**src/rtl/fetch_skid_stage.sv**
```systemverilog
// rtl/fetch_skid_stage.sv - IF/ID pipeline stage with valid/ready handshake and two-entry skid buffer
module fetch_skid_stage #(
    parameter int                   PC_W         = 32,
    parameter int                   INSTR_W      = 32,
    parameter logic [INSTR_W-1:0]   BUBBLE_INSTR = '0,
    parameter int                   CNT_W        = 16
) (
    input  logic               clk_i,
    input  logic               rst_n_i,
    input  logic               clr_i,
    input  logic               valid_in_i,
    output logic               ready_out_o,
    input  logic [PC_W-1:0]    pc_in_i,
    input  logic [INSTR_W-1:0] instr_in_i,
    output logic               valid_out_o,
    input  logic               ready_in_i,
    output logic [PC_W-1:0]    pc_out_o,
    output logic [INSTR_W-1:0] instr_out_o,
    output logic [CNT_W-1:0]   stall_cnt_o
);

    typedef enum logic [1:0] {
        S_EMPTY = 2'd0,
        S_BUSY  = 2'd1,
        S_FULL  = 2'd2
    } state_t;

    state_t             state_q, state_d;
    logic               ready_q, ready_d;
    logic [PC_W-1:0]    main_pc_q, main_pc_d, skid_pc_q, skid_pc_d;
    logic [INSTR_W-1:0] main_instr_q, main_instr_d, skid_instr_q, skid_instr_d;
    logic [CNT_W-1:0]   stall_cnt_q, stall_cnt_d;
    logic               acc, take;

    assign valid_out_o = (state_q != S_EMPTY);
    assign ready_out_o = ready_q;
    assign pc_out_o    = main_pc_q;
    assign instr_out_o = main_instr_q;
    assign stall_cnt_o = stall_cnt_q;

    assign acc  = valid_in_i & ready_q;
    assign take = valid_out_o & ready_in_i;

    always_comb begin
        state_d      = state_q;
        main_pc_d    = main_pc_q;
        main_instr_d = main_instr_q;
        skid_pc_d    = skid_pc_q;
        skid_instr_d = skid_instr_q;
        stall_cnt_d  = stall_cnt_q;
        if (clr_i) begin
            state_d      = S_EMPTY;
            main_pc_d    = '0;
            main_instr_d = BUBBLE_INSTR;
            skid_pc_d    = '0;
            skid_instr_d = BUBBLE_INSTR;
            stall_cnt_d  = '0;
        end else begin
            if (valid_out_o && !ready_in_i && (stall_cnt_q != {CNT_W{1'b1}})) begin
                stall_cnt_d = stall_cnt_q + {{(CNT_W-1){1'b0}}, 1'b1};
            end
            unique case (state_q)
                S_EMPTY: begin
                    if (acc) begin
                        main_pc_d    = pc_in_i;
                        main_instr_d = instr_in_i;
                        state_d      = S_BUSY;
                    end
                end
                S_BUSY: begin
                    if (acc && take) begin
                        main_pc_d    = pc_in_i;
                        main_instr_d = instr_in_i;
                    end else if (acc) begin
                        skid_pc_d    = pc_in_i;
                        skid_instr_d = instr_in_i;
                        state_d      = S_FULL;
                    end else if (take) begin
                        // Bubble values live in MAIN so the outputs need no muxing.
                        main_pc_d    = '0;
                        main_instr_d = BUBBLE_INSTR;
                        state_d      = S_EMPTY;
                    end
                end
                S_FULL: begin
                    if (take) begin
                        main_pc_d    = skid_pc_q;
                        main_instr_d = skid_instr_q;
                        state_d      = S_BUSY;
                    end
                end
                default: begin
                    state_d      = S_EMPTY;
                    main_pc_d    = '0;
                    main_instr_d = BUBBLE_INSTR;
                end
            endcase
        end
        ready_d = (state_d != S_FULL);
    end

    always_ff @(posedge clk_i or negedge rst_n_i) begin
        if (!rst_n_i) begin
            state_q      <= S_EMPTY;
            ready_q      <= 1'b1;
            main_pc_q    <= '0;
            main_instr_q <= BUBBLE_INSTR;
            skid_pc_q    <= '0;
            skid_instr_q <= BUBBLE_INSTR;
            stall_cnt_q  <= '0;
        end else begin
            state_q      <= state_d;
            ready_q      <= ready_d;
            main_pc_q    <= main_pc_d;
            main_instr_q <= main_instr_d;
            skid_pc_q    <= skid_pc_d;
            skid_instr_q <= skid_instr_d;
            stall_cnt_q  <= stall_cnt_d;
        end
    end

endmodule

```
**config.mk**
```make
export PLATFORM = asap7
export DESIGN_NAME = fetch_skid_stage
export DESIGN_NICKNAME = d
export VERILOG_FILES = /design/src/rtl/fetch_skid_stage.sv
export SDC_FILE = /design/constraint.sdc
export NUM_CORES = 1
export LEC_CHECK = 0
export BUFFER_PORTS_ARGS = -buffer_cell BUFx2_ASAP7_75t_R
export CAP_MARGIN = 20
export CORE_MARGIN = 1.5
export CORE_UTILIZATION = 35
export CORNER = WC
export DETAILED_ROUTE_END_ITERATION = 7
export SLEW_MARGIN = 15
export SYNTH_ARGS = -nofsm -noshare
export SYNTH_HDL_FRONTEND = slang
export SYNTH_SLANG_ARGS = --single-unit
```
**constraint.sdc**
```tcl
# times in ps, capacitances in fF
create_clock -name clk_i -period 612 [get_ports clk_i]
set_clock_uncertainty 20 [all_clocks]
set_input_delay 61.2 -clock clk_i [delete_from_list [all_inputs] [get_ports clk_i]]
set_output_delay 61.2 -clock clk_i [all_outputs]
set_load 1 [all_outputs]
```
==> results of run 1 <==
[metrics by stage]
step | util | setup slack [ps] | total power [uW] | cells | cell area [um^2]
after floorplan | - | 139 | 220 | 828 | 111
after global placement | 0.405 | 124 | 248 | 1004 | 119
after detailed placement | 0.405 | 122 | 248 | 1004 | 119
after CTS | 0.462 | 112 | 467 | 1194 | 136
after global routing | 0.467 | 99.8 | 482 | 1216 | 137
final | 0.467 | 110 | 465 | 1216 | 137
[worst paths after layout]
kind                            slack (ps)            start              end
worst max-delay path                   110   stall_cnt_o[1]  stall_cnt_o[15]
worst min-delay path                     3          rst_n_i      ready_out_o
worst max register to register         110   stall_cnt_o[1]  stall_cnt_o[15]
worst min register to register          62  instr_out_o[24]  instr_out_o[24]
max in group asynchronous              456          rst_n_i  instr_out_o[26]
min in group clk_i                       5      pc_in_i[16]     pc_out_o[16]
[sequential cells by signal, indices dropped and copies added, names as in the netlist]
signal	flops
instr_out_o	32
pc_out_o	32
ready_out_o	1
skid_instr_q	32
skid_pc_q	32
stall_cnt_o	16
state_q	2
[final cells by class]
| type | count | share of cell area |
|---|---|---|
| Tap cell | 126 | 0.0267 |
| Tie cell | 147 | 0.0468 |
| Timing Repair Buffer | 348 | 0.189 |
| Inverter | 149 | 0.0475 |
| Clock inverter | 10 | 0.00658 |
| Clock buffer | 21 | 0.0293 |
| Sequential cell | 147 | 0.406 |
| Multi-Input combinational cell | 268 | 0.248 |
[logic make-up after synthesis]
family          after synthesis
buf+inv                     266
compound gates              214
flops                       147
simple gates                 50
xor+xnor                      4
other cells                   1
[critical path, cell delays in order (launching register included)]
cell and delay, ps:
DFFASRHQNx1 120, OR5x1 106, OR3x1 63, OR2x2 42, OR4x1 66, AOI21x1 20, BUFx2 29
[report_power, final]
group / switching, uW / total (uW) / leakage [uW] / internal, uW
clock network: 90.9 / 204 / 0.0971 / 113
logic: 56.3 / 101 / 0.927 / 44.0
registers: 8.01 / 159 / 0.280 / 151
[per-layer routing]
metal,GRT usage,vias up
M1,-,2947
M7,0,-
M4,0.0205,90
M2,0.163,4444
M6,0,0
M3,0.145,545
M5,0.0216,2
[what timing repair did]
| action | in CTS | in global routing |
|---|---|---|
| hold endpoints to repair | 219 | 22 |
| setup buffers | 0 | 0 |
| hold buffers | 159 | 22 |
[placed cells by master (no fill, tap or decap), types with 3 or more instances in the layout]
cell type,n
BUFx10,18
BUFx6f,6
OAI21x1,6
OR3x1,5
OAI22x1,64
AO32x1,64
OR4x1,6
INVx1,148
NAND2x1,7
AND3x1,10
AOI22x1,65
AOI21x1,4
INVx6,3
INVx4,3
AO21x1,6
BUFx2,338
AND2x2,4
TIEHIx1,147
DFFASRHQNx1,147
BUFx3,3
NOR2x1,5
INVx3,4
[Yosys cell counts (all sizes together)]
| master | count | share of area |
|---|---|---|
| NOR3 | 1 | 0.0015 |
| AND2 | 5 | 0.0047 |
| OR5 | 3 | 0.0035 |
| AO22 | 1 | 0.0012 |
| AO21 | 7 | 0.0058 |
| OR3 | 5 | 0.0042 |
| NOR2 | 5 | 0.0042 |
| OAI22 | 64 | 0.089 |
| OR4 | 8 | 0.0080 |
| BUF | 117 | 0.083 |
| OA211 | 1 | 0.0011 |
| AOI22 | 65 | 0.090 |
| TIEHI | 1 | 0.00042 |
| AO32 | 64 | 0.071 |
| AND3 | 11 | 0.0093 |
| NAND2 | 7 | 0.0058 |
| OAI21 | 6 | 0.0067 |
| DFFASRHQN | 147 | 0.53 |
| XNOR2 | 3 | 0.0049 |
| OR2 | 4 | 0.0039 |
| INV | 149 | 0.062 |
| NAND3 | 1 | 0.0015 |
| XOR2 | 1 | 0.0015 |
| OA21 | 2 | 0.0019 |
| AOI21 | 4 | 0.0044 |
==> reports/metrics.cfg, run 1 <==
[synth]
ys_seq_area_frac = 0.530
synth_comb_area_leader = compound AO/OA/AOI/OAI gates
synth-simple-area-share = 0.0466
synth_compound_area_frac = 0.271
yosys_warnings = 1
synthAdderAreaFrac = 0
synthDistinctLibCells = 35
synthXorXnorAreaFrac = 0.00638
syn-instance-count = 682
postSynthAreaPerCell_um2 = 0.154
syn_area_um2 = 105
ys_ff_latch = 147

[routing]
avgViaCountPerCell = 6.60
drc = 0
dr.pass1.iters = 4
wl_m4_um = 254
wl_m2_um = 896
finalWirelength_um = 2450
wl_m3_um = 1200
drtAntennaViolNets = 0
routed-via-count = 8028
drt-initial-drc-count = 262
wire_per_inst_um = 2.02
highest_layer = M6

[grt]
grt_max_degree = 80
grt_pass1_wl_um = 3830
overflow = 0
track_usage = 0.0716
grt_pass1_vias = 7478

[clock_tree]
cts_made_buffers = 17
clkTransAtPathRegs_ps = 24
htreeDepth = 4
clk_latency_ps = 124
cts_root_buf = BUFx4
clockBufferDepth = 2
cts_tree = built
numClockSinks = 147

[floorplan]
rows = 63
io_pins = 151
coreArea_um2 = 294
die_h_um = 20.3
initial_core_util = 0.357
die_w_um = 20.3
dieArea_um2 = 413

[hold_path]
hold_class = in -> async

[timing]
setup_viol = 0
timing.hold.ws_ps = 3.11
finalHoldViolCount = 0
tns_ps = 0
drv_slew = 0
finalCritPeriodShare = 0.821
grt_setup_unrepaired = false
worst_slew_pin_slew_ps = 251
fmax_ghz = 1.99
min_period_ps = 502
slew_headroom = 0.216

[finish]
nNetsFinal = 1147
fillers = 1508
areaGrowthSynthToFinish_pct = 30.8
diodes = 0
regArea_um2 = 55.7
drive_gt1_frac = 0.366
multi_input_area_um2 = 34.1

[worst_setup_path]
cp.arrival_ps = 572
cp-end-kind = flip-flop
critical_path_class = reg -> reg
required_ps = 681
cp-start-kind = flip-flop
ff2ff_path_depth = 6
cp_max_fo = 6

[placement]
gp_congestion = 0.522
hpwl_um = 1530
portBuffers = 150

[power_and_ir_drop]
power.leakage_uw = 1.30
p_per_area_nw_per_um2 = 3380
peakVddDrop_mv = 1.46

[run_status]
status = finished clean

[run]
maxCapViolations = 0

Power figures use the tool's default switching activity.
==> run 2: changes to the inputs <==
- clock period: 612 -> 420 ps (I/O delays scaled with it)
==> run 2 against run 1 <==
Net effect:
- the run now ends with negative setup slack unresolved
- cell count is 7.0% higher
- clock-buffer cell count is 1 lower
- non-clock buffer count rose by 84
- die area stayed put
- routed wire length rose by 4.9%
- clock power rose by 49%
- combinational power grew 66%
- design area rose by 6.9%
- register-to-register slack worse by 130 ps
- flip-flop and latch count stayed put
- via count grew 4.0%
==> reports/metrics.cfg, run 2 (synthesis gave the netlist of run 1 again) <==
[run_status]
status = complete, but fails checks
violations = negative setup slack

[routing]
drtAntennaViolNets = 0
avgViaCountPerCell = 6.42
drt-initial-drc-count = 197
wire_per_inst_um = 1.98
drc = 0
dr.pass1.iters = 4
routed-via-count = 8348
finalWirelength_um = 2570

[grt]
track_usage = 0.0758
grt_max_degree = 52
grt_pass1_wl_um = 4040
grt_pass1_vias = 7915
overflow = 0

[power_and_ir_drop]
peakVddDrop_mv = 2.26
power.leakage_uw = 1.51
p_per_area_nw_per_um2 = 4780

[clock_tree]
cts_tree = built
clk_latency_ps = 127
numClockSinks = 147
clockBufferDepth = 2
htreeDepth = 4
cts_root_buf = BUFx4
cts_made_buffers = 17
clkTransAtPathRegs_ps = 28

[floorplan]
dieArea_um2 = 413
die_h_um = 20.3
rows = 63
die_w_um = 20.3
coreArea_um2 = 294
initial_core_util = 0.357
io_pins = 151

[worst_setup_path]
cp-end-kind = flip-flop
cp.arrival_ps = 515
critical_path_class = reg -> reg
required_ps = 492
cp_max_fo = 3
cp-start-kind = flip-flop

[finish]
drive_gt1_frac = 0.415
layout_commonest_cell = BUFx2
final_cell_mix = BUFx2, INVx1, DFFASRHQNx1, TIEHIx1, AOI22x1
diodes = 0
areaGrowthSynthToFinish_pct = 39.8
nNetsFinal = 1231
finalNonFillerCells = 1301

[timing]
finalHoldViolCount = 0
setup_viol = 7
drv_slew = 0
min_period_ps = 443
tns_ps = -70.7
fmax_ghz = 2.26
worst_slew_pin_slew_ps = 190
finalCritPeriodShare = 1.06
setup_ws_ps = -23.4
grt_setup_unrepaired = true
slew_headroom = 0.407

[run]
maxCapViolations = 0

[hold_path]
hold_class = in -> reg

[placement]
portBuffers = 150
placed_cells = 1054
pre_cts_slack_ps = -23.2
hpwl_um = 1710
gp_congestion = 0.535

## run 2: cell count changes in the layout (fill, tap and decap cells not counted), moves of 2 or more
cell | previous run | this run
BUFx5 | 1 | 3
BUFx12f | 0 | 7
INVx5 | 0 | 5
BUFx3 | 3 | 14
BUFx6f | 6 | 22
BUFx2 | 338 | 383
INVx3 | 4 | 2
## run 2: worst paths after layout
kind / end / cells past startpoint / startpoint / slack [ps]
max reg2reg: stall_cnt_o[10] / 5 / stall_cnt_o[1] / -23
min in group asynchronous: instr_out_o[27] / 6 / rst_n_i / 15
max: stall_cnt_o[10] / 5 / stall_cnt_o[1] / -23
min reg2reg: instr_out_o[18] / 1 / instr_out_o[18] / 61
max in group asynchronous: skid_pc_q[28] / 7 / rst_n_i / 265
min: instr_out_o[3] / 6 / instr_in_i[3] / 6
## run 2: where the power goes
group | switching, uW | internal [uW] | leakage [uW] | total, uW
Sequential | 11.0 | 220 | 0.280 | 231
Combinational | 87.3 | 79.1 | 1.13 | 168
Clock | 141 | 162 | 0.0989 | 304
## run 2: metal layers
| layer | global-route usage | vias to the layer above | share of wire | wire length [um] |
|---|---|---|---|---|
| M1 | - | 3117 | - | - |
| M2 | 0.171 | 4612 | 0.38 | 973 |
| M3 | 0.155 | 519 | 0.49 | 1270 |
| M4 | 0.0230 | 100 | 0.089 | 230 |
| M5 | 0.0211 | 0 | 0.038 | 97 |
| M6 | 0 | 0 | 0 | 0 |
| M7 | 0 | - | 0 | 0 |
## run 2: per-stage QoR
stage               cell area [um^2]  power, uW   util  hold slack, ps
floorplan                        111        320      -           -20.8
global placement                 124        370  0.423            47.6
detailed placement               124        370  0.423            44.7
CTS                              145        699  0.492            1.04
global route                     147        729  0.500           0.822
finish                           147        702  0.500            6.25
## run 2: area by class of cell
| type | count | area [um^2] |
|---|---|---|
| Clock buffer | 20 | 3.85 |
| Clock inverter | 12 | 1.39 |
| Fill cell | 1533 | 147 |
| Inverter | 149 | 6.55 |
| Multi-Input combinational cell | 268 | 34.2 |
| Sequential cell | 147 | 55.7 |
| Tap cell | 126 | 3.67 |
| Tie cell | 147 | 6.43 |
| Timing Repair Buffer | 432 | 35.1 |
## run 2: what timing repair did
| item | CTS | global route |
|---|---|---|
| setup endpoints to repair | 19 | 89 |
| hold buffers | 205 | 1 |
| endpoints found under the hold margin | 221 | 1 |
| cloned | 0 | 2 |
| setup buffers | 0 | 7 |
| pin swaps | 4 | 7 |
## run 2: worst max-delay path, cell delays in order, from the launching register on
cell and delay, ps:
DFFASRHQNx1 92, OR5x1 90, OR4x1 70, OR4x1 73, OAI21x1 22, AND3x2 42
==> run 3: changes to the inputs <==
- PLACE_DENSITY: unset -> 0.7
==> run 3 against run 2 <==
Net effect:
- the flow still finishes with violations (negative setup slack)
- core utilization fell by 0.90 points
- total power fell by 1.6%
- critical path type unchanged
- clock power about the same
- setup slack worse by 1.5 ps
- flip-flop and latch count unchanged
- design area is 1.8% lower
- largest power group unchanged
- via count rose by 0.71%
- cell count down 0.77%
- non-clock buffer count down 10
- highest routed layer unchanged
==> reports/metrics.cfg, run 3 (synthesis gave the netlist of run 1 again) <==
[worst_setup_path]
cp_max_fo = 3
cpMostUsedCell = OR4x1
required_ps = 491
critPathMaxStageDelay_ps = 93
cp-start-kind = flip-flop
cp.arrival_ps = 516
cp_slowest_cell = DFFASRHQNx1
cp-end-kind = flip-flop
critical_path_class = reg -> reg
path_cells = OR5x1 > OR4x1 > OR4x1 > OAI21x1 > AND3x2

[timing]
slew_headroom = 0.551
min_period_ps = 445
setup_viol = 7
finalHoldViolCount = 0
fmax_ghz = 2.25
finalCritPeriodShare = 1.06
grt_setup_unrepaired = true
drv_slew = 0
setup_ws_ps = -24.9
worst_slew_pin_slew_ps = 144

[clock_tree]
clockBufferDepth = 2
cts_root_buf = BUFx4
clk_latency_ps = 127
numClockSinks = 147
clkTransAtPathRegs_ps = 27
cts_tree = built
cts_made_buffers = 17
htreeDepth = 4

[finish]
fin_util = 0.491
layout_commonest_cell = BUFx2
areaGrowthSynthToFinish_pct = 37.3
drive_gt1_frac = 0.408
nNetsFinal = 1221
final_cell_mix = BUFx2, INVx1, DFFASRHQNx1, TIEHIx1, AOI22x1
diodes = 0
finalNonFillerCells = 1291
fillers = 1437

[run_status]
violations = negative setup slack
status = complete, but fails checks

[routing]
dr.pass1.iters = 3
drc = 0
avgViaCountPerCell = 6.51
finalWirelength_um = 2550
drtAntennaViolNets = 0
wire_per_inst_um = 1.98
routed-via-count = 8407
drt-initial-drc-count = 237

[power_and_ir_drop]
power_uw = 691
p_per_area_nw_per_um2 = 4790
peakVddDrop_mv = 2.09
power.leakage_uw = 1.44

[placement]
placed_cells = 1038
pre_cts_slack_ps = -26.6
gp_congestion = 0.530
hpwl_um = 1600
portBuffers = 150

[floorplan]
dieArea_um2 = 413
die_w_um = 20.3
coreArea_um2 = 294
die_h_um = 20.3
rows = 63
initial_core_util = 0.357
io_pins = 151

[hold_path]
hold_class = in -> reg

[grt]
overflow = 0
grt_pass1_vias = 8117
grt_max_degree = 61
grt_pass1_wl_um = 4080
track_usage = 0.0763

[run]
maxCapViolations = 0

-- run 3: cell types whose count changed in the layout (fill, tap and decap cells not counted), moves of 3 or more --
cell	before	now
BUFx2	383	394
BUFx3	14	8
BUFx6f	22	11
BUFx12f	7	2
BUFx4f	1	4
-- run 3: final cells by class --
| type | instances | area, um^2 | share of cell area |
|---|---|---|---|
| clock buffers | 20 | 3.85 | 0.0267 |
| clock inverters | 12 | 1.39 | 0.00960 |
| inverters | 149 | 6.53 | 0.0453 |
| multi-input cells | 268 | 34.1 | 0.236 |
| flip-flops and latches | 147 | 55.7 | 0.386 |
| well taps | 126 | 3.67 | 0.0255 |
| tie cells | 147 | 6.43 | 0.0446 |
| repair buffers | 422 | 32.6 | 0.226 |
-- run 3: through the flow --
stage	hold slack, ps	area (um^2)	TNS (ps)
after detailed placement	52.3	122	-67.4
after floorplan	-20.8	111	-277
after global routing	0.664	144	-162
final	6.81	144	-85.5
after global placement	52.1	122	-50.3
after CTS	-35.5	144	-95.7
-- run 3: worst max-delay path: cells and delay by family, from the launching register on --
kind | cells | cell delay [ps]
AO/OA/AOI/OAI | 1 | 22
AND/OR/NAND/NOR | 4 | 275
flip-flops | 1 | 93
-- run 3: worst paths after layout --
kind	from	end	slack, ps	cells after the start
setup / recovery	stall_cnt_o[0]	stall_cnt_o[10]	-25	5
hold / removal	instr_in_i[9]	instr_out_o[9]	7	6
setup reg to reg	stall_cnt_o[0]	stall_cnt_o[10]	-25	5
hold reg to reg	pc_out_o[19]	pc_out_o[19]	62	1
max in group asynchronous	rst_n_i	ready_out_o	268	6
min in group asynchronous	rst_n_i	skid_instr_q[9]	16	6
-- run 3: metal layers --
metal	routed length, um	global-route usage
M2	911	0.164
M3	1290	0.161
M4	238	0.0236
M5	111	0.0227
M6	0	0
M7	0	0
-- run 3: timing repair --
item                                    CTS  global route
hold buffers                            215             3
pin swaps                                 7             4
endpoints found under the setup margin   23            66
setup buffers                             3             0
endpoints found under the hold margin   211             2
-- run 3: power breakdown --
group          internal (uW)  switching, uW
Combinational           70.9           84.9
Sequential               220           11.4
Clock                    162            140
Total                    453            237
